This design was run with modified .lib files in place of the original ASAP7 PDK's. Gate delays, capacitances and power were changed (see the excerpt below), so these are not the results of the original ASAP7. The PDK's .lef, .gds and wire RC files are unchanged.

**config.mk**
```make
export PLATFORM = asap7
export DESIGN_NAME = wait_state_ctrl
export DESIGN_NICKNAME = d
export VERILOG_FILES = /design/src/rtl/wait_state_ctrl.sv
export SDC_FILE = /design/constraint.sdc
export NUM_CORES = 1
export LEC_CHECK = 0
export ABC_CLOCK_PERIOD_IN_PS = 190
export BC_NLDM_LIB_FILES = /design/modified/asap7sc7p5t_AO_RVT_FF_nldm_211120.lib /design/modified/asap7sc7p5t_INVBUF_RVT_FF_nldm_220122.lib /design/modified/asap7sc7p5t_OA_RVT_FF_nldm_211120.lib /design/modified/asap7sc7p5t_SIMPLE_RVT_FF_nldm_211120.lib /design/modified/asap7sc7p5t_SEQ_RVT_FF_nldm_220123.lib
export BUFFER_PORTS_ARGS = -buffer_cell BUFx4_ASAP7_75t_R
export CAP_MARGIN = 10
export CORE_MARGIN = 0.5
export CORE_UTILIZATION = 29
export CORNER = BC
export CTS_CLUSTER_SIZE = 30
export DETAILED_ROUTE_END_ITERATION = 7
export GPL_ROUTABILITY_DRIVEN = 0
export PLACE_DENSITY_LB_ADDON = 0.25
export SLEW_MARGIN = 0
export SYNTH_ARGS = -nofsm -noshare
export SYNTH_HDL_FRONTEND = slang
export SYNTH_SLANG_ARGS = --single-unit
```
**constraint.sdc**
```tcl
# times in ps, capacitances in fF
create_clock -name clk -period 190 [get_ports clk]
set_clock_uncertainty 15 [all_clocks]
set_input_delay 19 -clock clk [delete_from_list [all_inputs] [get_ports clk]]
set_output_delay 19 -clock clk [all_outputs]
set_load 0.5 [all_outputs]
```
**src/rtl/wait_state_ctrl.sv**
```systemverilog
// Wait-state sequencer: arbitrates IF/MEM requests onto the delayed memory bus and
// holds each access for a programmable wait count. Define MEM_PRIO_EN for fixed MEM priority.
module wait_state_ctrl #(
   parameter int CNT_W        = 4,
   parameter int DEFAULT_WAIT = 2
) (
   input  logic             clk,
   input  logic             rst_n,
   input  logic             cfg_we,
   input  logic [CNT_W-1:0] cfg_wait,
   input  logic             if_req,
   input  logic             mem_req,
   input  logic             mem_wr,
   output logic             if_gnt,
   output logic             mem_gnt,
   output logic             if_done,
   output logic             mem_done,
   output logic             bus_en,
   output logic             bus_we,
   output logic             stall
);

   typedef enum logic [1:0] {
      IDLE,
      ACCESS,
      DONE
   } state_t;

   state_t           state;
   logic [CNT_W-1:0] cnt;
   logic [CNT_W-1:0] wait_reg;
   logic             last_mem;
   logic             pick_mem;

   // Arbitration decision for an IDLE cycle; only meaningful when some request is up.
   always_comb begin
      pick_mem = 1'b0;
`ifdef MEM_PRIO_EN
      pick_mem = mem_req;
`else
      pick_mem = mem_req & (~if_req | ~last_mem);
`endif
   end

   assign stall = (if_req & ~if_done) | (mem_req & ~mem_done);

   // Config writes never touch an in-flight cnt; the next grant picks them up.
   always_ff @(posedge clk or negedge rst_n) begin
      if (!rst_n) begin
         wait_reg <= CNT_W'(DEFAULT_WAIT);
      end else if (cfg_we) begin
         wait_reg <= cfg_wait;
      end
   end

   always_ff @(posedge clk or negedge rst_n) begin
      if (!rst_n) begin
         state    <= IDLE;
         cnt      <= '0;
         last_mem <= 1'b1;
         if_gnt   <= 1'b0;
         mem_gnt  <= 1'b0;
         if_done  <= 1'b0;
         mem_done <= 1'b0;
         bus_en   <= 1'b0;
         bus_we   <= 1'b0;
      end else begin
         case (state)
            IDLE: begin
               if (if_req || mem_req) begin
                  state  <= ACCESS;
                  bus_en <= 1'b1;
                  cnt    <= wait_reg;
                  if (pick_mem) begin
                     mem_gnt  <= 1'b1;
                     bus_we   <= mem_wr;
                     last_mem <= 1'b1;
                  end else begin
                     if_gnt   <= 1'b1;
                     bus_we   <= 1'b0;
                     last_mem <= 1'b0;
                  end
               end
            end
            // cnt counts the remaining bus cycles after this one, so bus_en spans wait_reg+1 cycles.
            ACCESS: begin
               if (cnt == '0) begin
                  state    <= DONE;
                  bus_en   <= 1'b0;
                  bus_we   <= 1'b0;
                  if_done  <= if_gnt;
                  mem_done <= mem_gnt;
               end else begin
                  cnt <= cnt - 1'b1;
               end
            end
            DONE: begin
               state    <= IDLE;
               if_gnt   <= 1'b0;
               mem_gnt  <= 1'b0;
               if_done  <= 1'b0;
               mem_done <= 1'b0;
            end
            default: begin
               state <= IDLE;
            end
         endcase
      end
   end

endmodule
```
**asap7_excerpts/config.mk**
```make
# From asap7/config.mk (excerpt)
# The design's config.mk overrides what is set with ?=.
export DONT_USE_CELLS          = *x1p*_ASAP7* *xp*_ASAP7*
export DONT_USE_CELLS          += SDF* ICG*
export IO_PLACER_H             ?= M4
export IO_PLACER_V             ?= M5
export PLACE_DENSITY ?= 0.60
export MIN_ROUTING_LAYER       ?= M2
export MIN_CLK_ROUTING_LAYER   ?= M4
export MAX_ROUTING_LAYER       ?= M7
```
**asap7_excerpts/tech.lef**
```lef
# From asap7/lef/asap7_tech_1x_201209.lef (excerpt)
LAYER M2
  TYPE ROUTING ;
  DIRECTION HORIZONTAL ;
  WIDTH 0.018 ;
  PITCH 0.045 0.036 ;
END M2
LAYER M3
  TYPE ROUTING ;
  DIRECTION VERTICAL ;
  PITCH 0.036 ;
  WIDTH 0.018 ;
END M3
LAYER M4
  TYPE ROUTING ;
  DIRECTION HORIZONTAL ;
  PITCH 0.048 ;
  WIDTH 0.024 ;
END M4
LAYER M5
  TYPE ROUTING ;
  DIRECTION VERTICAL ;
  PITCH 0.048 ;
  WIDTH 0.024 ;
END M5
LAYER M6
  TYPE ROUTING ;
  DIRECTION HORIZONTAL ;
  PITCH 0.064 ;
  WIDTH 0.032 ;
END M6
LAYER M7
  TYPE ROUTING ;
  DIRECTION VERTICAL ;
  PITCH 0.064 ;
  WIDTH 0.032 ;
  TYPE ROUTING ;
  DIRECTION VERTICAL ;
END M7
# From asap7/lef/asap7sc7p5t_28_R_1x_220121a.lef (excerpt)
SITE asap7sc7p5t
  CLASS CORE ;
  SIZE 0.054 BY 0.270 ;
END asap7sc7p5t
```
**asap7_excerpts/setRC.tcl**
```tcl
# From asap7/setRC.tcl (excerpt)
# Resistance in kohm and capacitance in fF, per um of wire. Final timing uses extracted values instead.
set_layer_rc -layer M2 -resistance 4.62311E-02 -capacitance 1.84542E-01
set_layer_rc -layer M3 -resistance 3.63251E-02 -capacitance 1.53955E-01
set_layer_rc -layer M4 -resistance 2.03083E-02 -capacitance 1.89434E-01
set_layer_rc -layer M5 -resistance 1.93005E-02 -capacitance 1.71593E-01
set_layer_rc -layer M6 -resistance 1.18619E-02 -capacitance 1.76146E-01
set_layer_rc -layer M7 -resistance 1.25311E-02 -capacitance 1.47030E-01
set_wire_rc -signal -resistance 3.23151E-02 -capacitance 1.73323E-01
set_wire_rc -clock -resistance 5.13971E-02 -capacitance 1.44549E-01
```
**asap7_excerpts/modified/cells.lib**
```liberty
/* modified .lib (not the original values) */
/* An excerpt, not the whole library; the values are the modified ones that the flow read. Cells:
   for some kinds of gate, the type with the most total area after synthesis of the first run. Some
   cells of the worst setup path after synthesis of the first run are included. Some of that path's
   arcs have their delay table, with only the index points near the path's slews and loads. Where
   several tables fit an arc's edges, the slowest sets its delay; tables that set no delay on this
   path are left out. Further tables are examples, with their first few index points only. Units and
   nominal conditions, the same in each file, are given once. Everything else is left out. */
/* /design/modified/asap7sc7p5t_AO_RVT_FF_nldm_211120.lib (modified) */
library (asap7sc7p5t_AO_RVT_FF_nldm_211120) {
  delay_model : table_lookup;
  capacitive_load_unit (1,ff);
  leakage_power_unit : "1pW";
  time_unit : "1ps";
  voltage_unit : "1V";
  nom_voltage : 0.77;
  lu_table_template (delay_template_7x7_x1) {
    variable_1 : input_net_transition;
    variable_2 : total_output_net_capacitance;
  }
  cell (AO21x1_ASAP7_75t_R) {
    area : 0.08748;
    leakage_power () {
      value : 129.584;
    }
    pin (Y) {
      direction : output;
      function : "(A1 * A2) + (B)";
      max_capacitance : 46.08;
    }
    pin (A1) {
      direction : input;
      capacitance : 0.545607;
    }
    pin (A2) {
      direction : input;
      capacitance : 0.558072;
    }
    pin (B) {
      direction : input;
      capacitance : 0.558327;
    }
  }
  cell (AO32x1_ASAP7_75t_R) {
    area : 0.11664;
    pin (Y) {
      direction : output;
      function : "(A1 * A2 * A3) + (B1 * B2)";
      max_capacitance : 46.08;
      timing () {
        related_pin : "B1";
        timing_sense : positive_unate;
        timing_type : combinational;
        when : "(A1 * A2 * !A3 * B2)";
        cell_fall (delay_template_7x7_x1) {
          index_1 ("10, 20");
          index_2 ("0.72, 1.44, 2.88");
          values ( \
            "31.7343, 35.3292, 41.3085", \
            "36.25, 39.8408, 45.832" \
          );
        }
      }
    }
    pin (A1) {
      direction : input;
      capacitance : 0.489221;
    }
    pin (A2) {
      direction : input;
      capacitance : 0.413369;
    }
    pin (A3) {
      direction : input;
      capacitance : 0.455354;
    }
    pin (B1) {
      direction : input;
      capacitance : 0.4276;
    }
    pin (B2) {
      direction : input;
      capacitance : 0.389918;
    }
  }
  cell (AOI21x1_ASAP7_75t_R) {
    area : 0.11664;
    pin (Y) {
      direction : output;
      function : "(!A1 * !B) + (!A2 * !B)";
      max_capacitance : 23.04;
      timing () {
        related_pin : "B";
        timing_sense : negative_unate;
        timing_type : combinational;
        when : "(A1 * !A2)";
        cell_rise (delay_template_7x7_x1) {
          index_1 ("10, 20");
          index_2 ("0.36, 0.72, 1.44");
          values ( \
            "11.753, 13.2051, 16.0054", \
            "14.7707, 16.7087, 20.2279" \
          );
        }
      }
    }
    pin (A1) {
      direction : input;
      capacitance : 1.09102;
    }
    pin (A2) {
      direction : input;
      capacitance : 0.958998;
    }
    pin (B) {
      direction : input;
      capacitance : 1.09263;
    }
  }
}
/* /design/modified/asap7sc7p5t_INVBUF_RVT_FF_nldm_220122.lib (modified) */
library (asap7sc7p5t_INVBUF_RVT_FF_nldm_211120) {
  lu_table_template (delay_template_7x7_x1) {
    variable_1 : input_net_transition;
    variable_2 : total_output_net_capacitance;
  }
  power_lut_template (power_template_7x7_x1) {
    variable_1 : input_transition_time;
    variable_2 : total_output_net_capacitance;
  }
  cell (BUFx6f_ASAP7_75t_R) {
    area : 0.1458;
    leakage_power () {
      value : 566.218;
    }
    pin (Y) {
      direction : output;
      function : "A";
      max_capacitance : 184.32;
      timing () {
        related_pin : "A";
        timing_sense : positive_unate;
        timing_type : combinational;
        cell_fall (delay_template_7x7_x1) {
          index_1 ("5, 10, 20");
          index_2 ("2.88, 5.76, 11.52, 23.04");
          values ( \
            "12.2452, 13.9576, 16.8354, 21.9404", \
            "14.0334, 15.7333, 18.6323, 23.727", \
            "17.2626, 18.9889, 21.8348, 26.9266" \
          );
        }
      }
    }
    pin (A) {
      direction : input;
      capacitance : 1.42648;
    }
  }
  cell (INVx1_ASAP7_75t_R) {
    area : 0.04374;
    leakage_power () {
      value : 45.9888;
    }
    pin (Y) {
      direction : output;
      function : "!A";
      max_capacitance : 46.08;
      timing () {
        related_pin : "A";
        timing_sense : negative_unate;
        timing_type : combinational;
        cell_rise (delay_template_7x7_x1) {
          index_1 ("5, 10");
          index_2 ("0.72, 1.44, 2.88");
          values ( \
            "4.06697, 5.61338, 8.64149", \
            "5.22433, 6.9302, 9.94468" \
          );
        }
      }
      internal_power () {
        related_pin : "A";
        rise_power (power_template_7x7_x1) {
          index_1 ("5, 10, 20");
          index_2 ("0.72, 1.44");
          values ( \
            "0.174848, 0.180077", \
            "0.168348, 0.171496", \
            "0.170619, 0.171848" \
          );
        }
      }
    }
    pin (A) {
      direction : input;
      capacitance : 0.622182;
    }
  }
}
/* /design/modified/asap7sc7p5t_OA_RVT_FF_nldm_211120.lib (modified) */
library (asap7sc7p5t_OA_RVT_FF_nldm_211120) {
  lu_table_template (delay_template_7x7_x1) {
    variable_1 : input_net_transition;
    variable_2 : total_output_net_capacitance;
  }
  power_lut_template (power_template_7x7_x1) {
    variable_1 : input_transition_time;
    variable_2 : total_output_net_capacitance;
  }
  cell (OA211x2_ASAP7_75t_R) {
    area : 0.11664;
    leakage_power () {
      value : 246.109;
    }
    pin (Y) {
      direction : output;
      function : "(A1 * B * C) + (A2 * B * C)";
      max_capacitance : 92.16;
      timing () {
        related_pin : "B";
        timing_sense : positive_unate;
        timing_type : combinational;
        when : "(A1 * A2 * C)";
        cell_fall (delay_template_7x7_x1) {
          index_1 ("5, 10");
          index_2 ("1.44, 2.88");
          values ( \
            "25.3152, 28.1653", \
            "26.883, 29.7298" \
          );
        }
      }
      internal_power () {
        related_pin : "C";
        when : "(!A1 * A2 * B)";
        rise_power (power_template_7x7_x1) {
          index_1 ("5, 10");
          index_2 ("1.44, 2.88");
          values ( \
            "0.183822, 0.188627", \
            "0.182117, 0.18676" \
          );
        }
      }
    }
    pin (A1) {
      direction : input;
      capacitance : 0.573636;
    }
    pin (A2) {
      direction : input;
      capacitance : 0.604644;
    }
    pin (B) {
      direction : input;
      capacitance : 0.463238;
    }
    pin (C) {
      direction : input;
      capacitance : 0.474097;
    }
  }
}
/* /design/modified/asap7sc7p5t_SIMPLE_RVT_FF_nldm_211120.lib (modified) */
library (asap7sc7p5t_SIMPLE_RVT_FF_nldm_250407) {
  lu_table_template (delay_template_7x7) {
    variable_1 : input_net_transition;
    variable_2 : total_output_net_capacitance;
  }
  cell (AND4x1_ASAP7_75t_R) {
    area : 0.10206;
    cell_leakage_power : 159.424;
    leakage_power () {
      value : 159.424;
    }
    pin (Y) {
      direction : output;
      function : "(A * B * C * D)";
      max_capacitance : 46.08;
      timing () {
        related_pin : "A";
        timing_sense : positive_unate;
        timing_type : combinational;
        cell_rise (delay_template_7x7) {
          index_1 ("5, 10, 20");
          index_2 ("0.72, 1.44");
          values ( \
            "27.9804, 32.2218", \
            "29.6821, 33.9216", \
            "33.4912, 37.7114" \
          );
        }
      }
    }
    pin (A) {
      direction : input;
      capacitance : 0.611559;
    }
    pin (B) {
      direction : input;
      capacitance : 0.570889;
    }
    pin (C) {
      direction : input;
      capacitance : 0.569263;
    }
    pin (D) {
      direction : input;
      capacitance : 0.585952;
    }
  }
  cell (NAND2x1_ASAP7_75t_R) {
    area : 0.08748;
    cell_leakage_power : 160.65;
    leakage_power () {
      value : 160.65;
    }
    pin (Y) {
      direction : output;
      function : "(!A) + (!B)";
      max_capacitance : 46.08;
      timing () {
        related_pin : "A";
        timing_sense : negative_unate;
        timing_type : combinational;
        cell_rise (delay_template_7x7) {
          index_1 ("5, 10, 20");
          index_2 ("0.72, 1.44, 2.88");
          values ( \
            "11.3222, 14.2455, 19.928", \
            "13.7152, 16.656, 22.3771", \
            "17.9497, 21.4487, 27.3954" \
          );
        }
      }
    }
    pin (A) {
      direction : input;
      capacitance : 1.3703;
    }
    pin (B) {
      direction : input;
      capacitance : 1.3723;
    }
  }
  cell (NOR2x1_ASAP7_75t_R) {
    area : 0.08748;
    cell_leakage_power : 65.5982;
    leakage_power () {
      value : 65.5982;
    }
    pin (Y) {
      direction : output;
      function : "(!A * !B)";
      max_capacitance : 46.08;
      timing () {
        related_pin : "A";
        timing_sense : negative_unate;
        timing_type : combinational;
        cell_rise (delay_template_7x7) {
          index_1 ("5, 10, 20");
          index_2 ("0.72, 1.44");
          values ( \
            "7.00172, 8.95111", \
            "8.25938, 10.271", \
            "9.87965, 12.278" \
          );
        }
      }
    }
    pin (A) {
      direction : input;
      capacitance : 1.30733;
    }
    pin (B) {
      direction : input;
      capacitance : 1.32503;
    }
  }
  cell (OR3x1_ASAP7_75t_R) {
    area : 0.08748;
    cell_leakage_power : 190.754;
    leakage_power () {
      value : 190.754;
    }
    pin (Y) {
      direction : output;
      function : "(A) + (B) + (C)";
      max_capacitance : 46.08;
      timing () {
        related_pin : "A";
        timing_sense : positive_unate;
        timing_type : combinational;
        cell_rise (delay_template_7x7) {
          index_1 ("5, 10");
          index_2 ("0.72, 1.44, 2.88");
          values ( \
            "8.08828, 9.77354, 12.9323", \
            "9.22768, 10.9151, 14.0799" \
          );
        }
      }
    }
    pin (A) {
      direction : input;
      capacitance : 0.601399;
    }
    pin (B) {
      direction : input;
      capacitance : 0.564132;
    }
    pin (C) {
      direction : input;
      capacitance : 0.594567;
    }
  }
  cell (TIEHIx1_ASAP7_75t_R) {
    area : 0.04374;
    cell_leakage_power : 1.6605;
    leakage_power () {
      value : 1.6605;
    }
    pin (H) {
      direction : output;
      function : "1";
    }
  }
}
/* /design/modified/asap7sc7p5t_SEQ_RVT_FF_nldm_220123.lib (modified) */
library (asap7sc7p5t_SEQ_RVT_FF_nldm_220123) {
  lu_table_template (delay_template_7x7) {
    variable_1 : input_net_transition;
    variable_2 : total_output_net_capacitance;
  }
  power_lut_template (passive_power_template_7x1) {
    variable_1 : input_transition_time;
  }
  cell (DFFASRHQNx1_ASAP7_75t_R) {
    area : 0.37908;
    leakage_power () {
      value : 339.394;
    }
    pin (QN) {
      direction : output;
      function : "IQN";
      max_capacitance : 46.08;
      timing () {
        related_pin : "CLK";
        timing_sense : non_unate;
        timing_type : rising_edge;
        cell_fall (delay_template_7x7) {
          index_1 ("5, 10");
          index_2 ("0.72, 1.44");
          values ( \
            "29.2179, 32.3526", \
            "30.4437, 33.5823" \
          );
        }
      }
    }
    pin (CLK) {
      direction : input;
      capacitance : 0.618877;
      internal_power () {
        when : "(!D * !RESETN * !SETN * !QN)";
        rise_power (passive_power_template_7x1) {
          index_1 ("5, 10");
          values ( \
            "0.34788, 0.342846" \
          );
        }
      }
    }
    pin (D) {
      direction : input;
      capacitance : 0.766818;
    }
    pin (RESETN) {
      direction : input;
      capacitance : 0.987578;
    }
    pin (SETN) {
      direction : input;
      capacitance : 1.43229;
    }
    ff (IQN,IQNN) {
      clear : "!SETN";
      clocked_on : "CLK";
      next_state : "!D";
      preset : "!RESETN";
    }
  }
}
```
# results with the modified .lib
### The excerpt's cells in the synthesized netlist of the first run

Cells by type
* DFFASRHQNx1: number 17, area 6.444 um2
* OA211x2: number 7, area 0.816 um2
* INVx1: number 17, area 0.744 um2
* AO21x1: number 8, area 0.700 um2
* NOR2x1: number 4, area 0.350 um2
* BUFx6f: number 2, area 0.292 um2
* NAND2x1: number 3, area 0.262 um2
* OR3x1: number 3, area 0.262 um2
* AO32x1: number 2, area 0.233 um2
* AND4x1: number 2, area 0.204 um2
* AOI21x1: number 1, area 0.117 um2
* TIEHIx1: number 1, area 0.044 um2
* types not in the excerpt (11): number 14, area 1.618 um2
* total: number 81, area 12.087 um2

### Cell delays on the worst setup path before layout of the first run

No wires, ideal clock.

* path kind: register to register
* launch clock arrival: 0.0 ps

Arc by arc
* DFFASRHQNx1: timing arc CLK to QN, edges rise to fall, slew at the input 0.0 ps, fanout 1, output load 1.42 fF, arc delay 31.0 ps
* BUFx6f: timing arc A to Y, edges fall to fall, slew at the input 15.2 ps, fanout 9, output load 5.96 fF, arc delay 17.5 ps
* OA211x2: timing arc B to Y, edges fall to fall, slew at the input 9.1 ps, fanout 1, output load 1.42 fF, arc delay 26.6 ps
* BUFx6f: timing arc A to Y, edges fall to fall, slew at the input 11.2 ps, fanout 10, output load 9.37 fF, arc delay 17.9 ps
* AO32x1: timing arc B1 to Y, edges fall to fall, slew at the input 12.0 ps, fanout 1, output load 1.09 fF, arc delay 34.5 ps
* AOI21x1: timing arc B to Y, edges fall to rise, slew at the input 15.3 ps, fanout 1, output load 0.77 fF, arc delay 15.3 ps

* data arrival time: 142.8 ps
* data required time: 162.5 ps
* path slack: 19.7 ps

# results with the modified .lib
==> results.md, run 1 <==
- Clock share of power: 0.132
- Die Span Y: about 7.5 um
- Post-Synthesis Cell Area: about 12 sq um
- Clk root buf: BUFx2
- CTS clk-pin slew, worst paths: between 20 and 30 ps
- Simple-Gate Fraction of Synth Area: 0.134
- Dpl ws: between 10 and 15 ps
- Synth area leader: DFFASRHQNx1
- XOR/XNOR Fraction of Synth Area: 0
- Register area share after synthesis: 0.533
- Sequential Power Share: 0.442
- Switching portion of total power: 0.377
- Ant. Diodes: 0
- Worst r2r src: state[1]
- Die width: 7.46 um
- Global-route wire length before repair: 355 um
- Int Pwr: ~340 uW
- Cts hold-fix bufs: 11
- Min cycle time layout: between 150 and 200 ps
- Most frequent cells after synthesis: DFFASRHQNx1, INVx1, AO21x1, OA211x2, NOR2x1
- R2r worst-path depth: 3
- Post-DP HPWL: approximately 150 um
- Critical Path Source Type: flop
- Adder-Cell Fraction of Synth Area: 0
- Setup_tns: 0 ps
- CTS tree: done
- Vias in the first global route: ~850
- Layout fillers: 200
- Largest net degree at the start of global routing: 18
- Vias per cell: approximately 5.0
- Gate power share: 0.426
- FMAX: roughly 5400 MHz
- Sw Pwr: roughly 210 uW
- Critical Path Max Stage Delay: between 40 and 50 ps
- Compound-Gate Fraction of Synth Area: 0.232
- Core area: approximately 40 sq um
- Ys async rst share: 1.00
- Crit. End Element: flop
- Clock buffers created by TritonCTS: 3
- Worst endpoint required time: between 200 and 250 ps
- CP max-delay cell: OA211x2
- Initial core utilization: 0.305
- Status: completed
- Period utilization: 0.971
- H-tree levels: 1
- Antenna Nets Post-Route: 0
- Via count: 862
- Yosys cell types: 23
- Crit-path cells: OA211x2 -> AO32x1 -> AOI21x1
- Clock Tree Buf Depth: 2
- Worst-Margin Slew: roughly 74 ps
- Die area: roughly 56 sq um
- Final-report hold violation count: 0
- Maximum vdd drop: 0.00614 V
- Cells after synthesis: around 80
- Total Nets Final: 137
- Post-CTS setup repair buffer count: 0
- Post-CTS Resized: 0
- Critical path type: flop to flop
- IO Count: 17
- Hold/Removal Path Class: input pin to asynchronous set/reset pin
- Max-Cap Viols: 0
- Layout cell share with drive strength beyond 1: 0.365
- Setup Viol. Count Final: 0
- FP Rows: 23
- # DRC: 0
- RSZ-0062 raised after global routing: no
- Port bufs: 16
- Clock Latency Late Sink: ~37 ps
- Clock sink count: 17
- Cell Count, Final, Fillers Out: ~170
- Critical path arrival: between 150 and 200 ps
- Hold Slack: around 8 ps
- P&R area growth vs syn: 37.2%
- Setup ws final: 5.48 ps
- #FFs+latches synth: 17
- Flop2flop setup slack: between 5 and 6 ps
- Routed len/inst: 1.19 um
- Largest family of logic cells by synthesized area: compound AO/OA/AOI/OAI gates
- Iter 0 DRT Violations: 18
- Max-slew violation count: 0
- DRT Pass-1 Iters: 2
- Pwr Density: around 33000 nW/um^2
- GRT Residual Overflow: 0
- Placed insts: around 160
- Top FF cell, synth: DFFASRHQNx1
- GRT Overall Usage: 0.0500
- Slew headroom: 0.770
- Post-synth top area share: 0.533
- Mean Syn Cell Area: 0.149 sq um
- Cells taking the most area after synthesis: DFFASRHQNx1, OA211x2, INVx1, AO21x1, NOR2x1
- Wirelength, routed: approximately 200 um
- Synthesis Warnings: 1
- Crit Path Max Fanout: 10
- Pleak: 0.0148 uW
- Reg-to-Reg End: cnt[1]
## final cells by class
type	instances	area, sq um	area share
sequential	17	6.44	0.389
multi-input combinational	42	4.42	0.266
timing repair buffer	28	2.52	0.152
tap	46	1.34	0.0809
inverter	18	0.816	0.0493
tie	17	0.744	0.0449
clock buffer	3	0.219	0.0132
clock inverter	1	0.0729	0.00440
## worst max-delay path by stage
| stage | start | end | depth (start not counted) |
|---|---|---|---|
| global placement | state[1] | cnt[1] | 3 |
| global route | state[1] | cnt[1] | 3 |
| detailed placement | state[1] | cnt[1] | 3 |
| finish | state[1] | cnt[1] | 3 |
| CTS | state[1] | cnt[1] | 3 |
| floorplan | state[0] | cnt[1] | 5 |
## power by group through the flow
stage,sequential (uW),combinational [uW],clock (uW)
2_1_floorplan,242,185,0
3_3_place_gp,248,230,0
3_5_place_dp,249,231,0
4_1_cts,244,237,74.9
5_1_grt,248,249,77.2
6_report,244,235,72.8
## cells in the final DEF, fill, tap and decap left out
cell type	synthesis	final
INVx1	17	17
DFFASRHQNx1	17	17
TIEHIx1	1	17
BUFx4	0	16
BUFx2	1	14
AO21x1	8	8
OA211x2	7	7
NOR2x1	4	4
NAND2x1	3	3
OR3x1	3	3
AO22x1	2	2
INVx3	1	2
AND2x2	2	2
OA21x2	2	2
AO32x1	2	2
AND4x1	2	2
OR5x1	1	1
AO33x2	1	1
AOI221x1	1	1
NOR3x1	1	1
OAI21x1	1	1
AOI21x1	1	1
OR2x2	1	1
BUFx3	0	1
## metal layers
metal / global-route usage / share of wire / routed length (um) / vias to the layer above
M6: 0 / 0 / 0 / 0
M2: 0.115 / 0.43 / 88 / 480
M5: 0.0249 / 0.025 / 5 / 0
M3: 0.0901 / 0.48 / 97 / 27
M7: 0 / 0 / 0 / -
M4: 0.0177 / 0.054 / 11 / 8
M1: - / - / - / 347
## logic make-up after synthesis
logic type	Yosys count
compound gates	25
buf+inv	21
flops	17
simple gates	17
other cells	1
## metrics by stage
stage / instance area, sq um / power [uW] / utilization
4_1_cts: 16.6 / 556 / 0.419
3_5_place_dp: 15.5 / 479 / 0.391
6_report: 16.6 / 552 / 0.419
5_1_grt: 16.6 / 573 / 0.419
2_1_floorplan: 12.8 / 427 / -
3_3_place_gp: 15.5 / 478 / 0.391
## critical path, delay by kind of cell, from the launching register on
kind	cells	cell delay, ps
AO/OA/AOI/OAI	3	109
flip-flops	1	47
(Power assumes the default switching activity.)
==> run 2, diff against run 1 <==
--- a/config.mk
+++ b/config.mk
@@ -10,7 +10,7 @@
 export BUFFER_PORTS_ARGS = -buffer_cell BUFx4_ASAP7_75t_R
 export CAP_MARGIN = 10
 export CORE_MARGIN = 0.5
-export CORE_UTILIZATION = 29
+export CORE_UTILIZATION = 30
 export CORNER = BC
 export CTS_CLUSTER_SIZE = 30
 export DETAILED_ROUTE_END_ITERATION = 7
==> constraint.sdc (replaced) <==
# times in ps, capacitances in fF
create_clock -name clk -period 190 [get_ports clk]
set_clock_uncertainty 15 [all_clocks]
set_input_delay 19 -clock clk [delete_from_list [all_inputs] [get_ports clk]]
set_output_delay 19 -clock clk [all_outputs]
set_load 2 [all_outputs]
# results with the modified .lib
==> results.md, run 2 (synthesized netlist as in run 1, its figures left out) <==
- Routed len/inst: approximately 1.2 um
- Clock Latency Late Sink: roughly 36 ps
- Critical path type: flop to flop
- Max-slew violation count: 0
- Vias in the first global route: 783
- Die Span Y: 7.35 um
- Global-route wire length before repair: roughly 340 um
- Post-DP HPWL: ~150 um
- Total Nets Final: between 100 and 150
- Crit-path cells: OA211x2 -> AO32x1 -> AOI21x1
- GRT Overall Usage: 0.0515
- R2r worst-path depth: 3
- Period utilization: 0.907
- Min cycle time layout: between 150 and 200 ps
- Critical Path Max Stage Delay: about 47 ps
- GRT Residual Overflow: 0
- Ant. Diodes: 0
- Vias per cell: between 5 and 6
- Initial core utilization: 0.311
- Setup ws final: between 15 and 20 ps
- Clock buffers created by TritonCTS: 3
- CTS tree: done
- Routed M4 length: 20 um
- Setup Viol. Count Final: 0
- M2 Routed Length: approximately 81 um
- FP Rows: 23
- Antenna Nets Post-Route: 0
- Hold/Removal Path Class: input pin to flop
- Hold Slack: ~1.0 ps
- Commonest cells after routing, fill and taps aside: INVx1, DFFASRHQNx1, TIEHIx1
- Worst-Margin Slew: roughly 70 ps
- Pleak: around 0.015 uW
- Clock sink count: 17
- WL M3: ~90 um
- Clk root buf: BUFx2
- Util after Layout: 0.421
- Reg-to-Reg End: cnt[1]
- RSZ-0062 raised after global routing: no
- Clock Tree Buf Depth: 2
- Dpl ws: between 20 and 25 ps
- Crit. End Element: flop
- Die width: between 7 and 8 um
- Port bufs: 16
- Critical path arrival: between 150 and 200 ps
- Setup_tns: 0 ps
- Cts hold-fix bufs: 7
- Pwr Density: 34500 nW/um^2
- CP max-delay cell: DFFASRHQNx1
- Post-CTS Resized: 0
- Crit path to: cnt[1]
- Status: completed
- DRT Pass-1 Iters: 2
- Critical Path Source Type: flop
- Maximum vdd drop: 0.00612 V
- Iter 0 DRT Violations: 51
- IO Count: 17
- Worst path top cell family by delay: compound AO/OA/AOI/OAI gates
- Core area: slightly below 40 sq um
- Worst r2r src: state[1]
- Final-report hold violation count: 0
- CTS clk-pin slew, worst paths: roughly 26 ps
- Slew headroom: 0.777
- Post-CTS setup repair buffer count: 0
- Tot Pwr: 564 uW
- # DRC: 0
- Layout cell share with drive strength beyond 1: 0.350
- Max-Cap Viols: 0
- Wirelength, routed: ~200 um
- Die area: around 54 sq um
- Largest net degree at the start of global routing: 18
- Buf/Inv on CP: 0
- FMAX: roughly 5800 MHz
- Critical path origin: state[1]
- CP Depth: 3
- Via count: about 870
- Top sig layer: M5
- Crit Path Max Fanout: 8
- P&R area growth vs syn: 35.5%
- Worst endpoint required time: 200 ps
- H-tree levels: 1
- Flop2flop setup slack: about 18 ps
run 2: worst min-delay path by stage:
stage	start	to	depth (start not counted)	slack (ps)
global placement	rst_n	bus_we	1	18
finish	cfg_we	wait_reg[2]	2	1
detailed placement	rst_n	mem_done	1	18
floorplan	rst_n	last_mem	0	-17
CTS	cfg_we	wait_reg[0]	2	0.3
global route	mem_wr	bus_we	2	0.003
run 2: power by group:
group	leakage [uW]	switching, uW	total [uW]	internal [uW]
registers	0.00358	38.5	242	204
clock network	0.000377	48.4	71.5	23.1
logic	0.0106	130	251	120
total	0.0146	217	564	347
run 2: worst register-to-register path, delay by kind of cell, from the launching register on:
family / cells / stage delay, ps
compound gates: 3 / 100
flops: 1 / 47
run 2: area by class of cell:
| cell class | count | area (sq um) |
|---|---|---|
| clock buffers | 4 | 0.292 |
| tie cells | 17 | 0.744 |
| repair buffers | 25 | 2.32 |
| inverters | 18 | 0.816 |
| multi-input cells | 42 | 4.42 |
| well taps | 46 | 1.34 |
| flip-flops and latches | 17 | 6.44 |
| fillers | 191 | 22.5 |
run 2: per-stage QoR:
stage	cell area, sq um	instances
CTS	16.4	169
global placement	15.6	158
detailed placement	15.6	158
finish	16.4	169
floorplan	12.8	97
global route	16.4	169
run 2: per-layer routing:
metal  vias up  GRT usage
M7           -          0
M6           0          0
M5           0     0.0207
M4           9     0.0187
M3          58     0.0895
M2         464      0.126
M1         341          -
==> run 3, diff against run 2 <==
--- a/config.mk
+++ b/config.mk
@@ -7,13 +7,13 @@
 export LEC_CHECK = 0
 export ABC_CLOCK_PERIOD_IN_PS = 190
 export BC_NLDM_LIB_FILES = /design/modified/asap7sc7p5t_AO_RVT_FF_nldm_211120.lib /design/modified/asap7sc7p5t_INVBUF_RVT_FF_nldm_220122.lib /design/modified/asap7sc7p5t_OA_RVT_FF_nldm_211120.lib /design/modified/asap7sc7p5t_SIMPLE_RVT_FF_nldm_211120.lib /design/modified/asap7sc7p5t_SEQ_RVT_FF_nldm_220123.lib
-export BUFFER_PORTS_ARGS = -buffer_cell BUFx4_ASAP7_75t_R
 export CAP_MARGIN = 10
 export CORE_MARGIN = 0.5
-export CORE_UTILIZATION = 30
+export CORE_UTILIZATION = 60
 export CORNER = BC
 export CTS_CLUSTER_SIZE = 30
 export DETAILED_ROUTE_END_ITERATION = 7
+export DONT_BUFFER_PORTS = 1
 export GPL_ROUTABILITY_DRIVEN = 0
 export PLACE_DENSITY_LB_ADDON = 0.25
 export SLEW_MARGIN = 0
# results with the modified .lib
==> results.md, run 3 (synthesized netlist as in run 1, its figures left out) <==
- Hold Path Depth: 3
- FP Rows: 16
- Commonest non-fill, non-tap cell in the layout: BUFx2
- Setup_tns: 0 ps
- Core area: 19.1 sq um
- Clock Tree Buf Depth: 2
- Crit Path Max Fanout: 7
- Worst Hold End: wait_reg[1]
- Largest net degree at the start of global routing: 17
- Commonest cells after routing, fill and taps aside: BUFx2, INVx1, DFFASRHQNx1, TIEHIx1, AO21x1
- Vias per cell: about 6.3
- Post-CTS Resized: 0
- Routed M4 length: around 30 um
- Global-route wire length before repair: roughly 390 um
- # DRC: 0
- Hold Slack: ~0.95 ps
- Critical Path Source Type: flop
- Post-CTS setup repair buffer count: 0
- Top sig layer: M5
- Flop2flop setup slack: between 10 and 15 ps
- Pleak: between 0.01 and 0.015 uW
- Final-report hold violation count: 0
- Hold/Removal Path Class: input pin to flop
- Critical path arrival: about 200 ps
- Wirelength, routed: 237 um
- M2 Routed Length: 70 um
- Min cycle time layout: roughly 180 ps
- Layout fillers: 73
- Port bufs: 0
- Buf/Inv on CP: 1
- DRT Pass-1 Iters: 4
- Clock Latency Late Sink: ~36 ps
- P&R area growth vs syn: 27.6%
- Clock sink count: 17
- GRT Residual Overflow: 0
- Ant. Diodes: 0
- Die Span Y: ~5.5 um
- Period utilization: 0.943
- Cts hold-fix bufs: 21
- GRT Overall Usage: 0.110
- CP max-delay cell: DFFASRHQNx1
- Pwr Density: between 30000 and 40000 nW/um^2
- WL M3: between 100 and 150 um
- Clock buffers created by TritonCTS: 3
- Clk root buf: BUFx2
- Worst path top cell family by delay: simple AND/OR/NAND/NOR gates
- Status: completed
- Antenna Nets Post-Route: 0
- Setup Viol. Count Final: 0
- CTS clk-pin slew, worst paths: roughly 25 ps
- Crit. End Element: flop
- Routed len/inst: about 1.5 um
- H-tree levels: 1
- Critical Path Max Stage Delay: ~48 ps
- Worst r2r src: cnt[0]
- Slew headroom: 0.795
- Post-DP HPWL: roughly 140 um
- Iter 0 DRT Violations: 13
- Reg-to-Reg End: bus_we
- Total Nets Final: 133
- Max-Cap Viols: 0
- Vias in the first global route: approximately 900
- FMAX: ~5600 MHz
- Maximum vdd drop: about 0.012 V
- Worst endpoint required time: approximately 210 ps
- Initial core utilization: 0.632
- Die width: between 5 and 6 um
- Crit-path cells: NAND2x1 -> OR5x1 -> AO33x2 -> BUFx2
- IO Count: 17
- Via count: 974
- Max-slew violation count: 0
- R2r worst-path depth: 4
- CTS tree: done
- Worst-Margin Slew: about 66 ps
- Critical path type: flop to flop
- Layout cell share with drive strength beyond 1: 0.344
- Die area: approximately 30 sq um
- RSZ-0062 raised after global routing: no
- Hold Startpoint: cfg_wait[1]
==> run 3: changes by cell type in the layout (fill, tap and decap cells not counted), sizes merged <==
cell / before / now
BUF: 29 / 28
==> run 3: area by class of cell <==
type	count	area (sq um)	share of cell area
Sequential cell	17	6.44	0.418
Multi-Input combinational cell	42	4.42	0.286
Timing Repair Buffer	24	1.78	0.115
Tap cell	32	0.933	0.0605
Inverter	18	0.816	0.0529
Tie cell	17	0.744	0.0482
Clock buffer	4	0.292	0.0189
==> run 3: metal layers <==
| metal | track usage | vias to the layer above |
|---|---|---|
| M1 | - | 339 |
| M2 | 0.242 | 499 |
| M3 | 0.244 | 116 |
| M4 | 0.0179 | 20 |
| M5 | 0.0339 | 0 |
| M6 | 0 | 0 |
| M7 | 0 | - |
==> run 3: where the power goes <==
group / switching, uW / total [uW] / internal [uW]
logic: 132 / 229 / 97.7
registers: 44.0 / 248 / 204
clock network: 48.2 / 71.3 / 23.1
==> run 3: worst register-to-register path, stage by stage, from the launching register on <==
cell and delay, ps:
DFFASRHQNx1 48, NAND2x1 18, OR5x1 36, AO33x2 45, BUFx2 17
==> run 3: stage by stage <==
stage	instances	utilization	area (sq um)	total power, uW	setup slack (ps)
6_report	154	0.806	15.4	548	10.8
5_1_grt	154	0.806	15.4	564	7.40
4_1_cts	153	0.803	15.4	538	14.0
3_5_place_dp	128	0.707	13.5	453	20.3
3_3_place_gp	128	0.707	13.5	451	20.1
2_1_floorplan	97	-	12.8	439	19.7
==> run 3: how the worst max path moves through the flow <==
stage / cells after the start / start / to
after global placement: 3 / state[1] / cnt[1]
after floorplan: 5 / state[0] / cnt[1]
after detailed placement: 3 / state[1] / cnt[1]
after CTS: 4 / state[0] / bus_we
after global routing: 4 / cnt[0] / bus_we
final: 4 / cnt[0] / bus_we
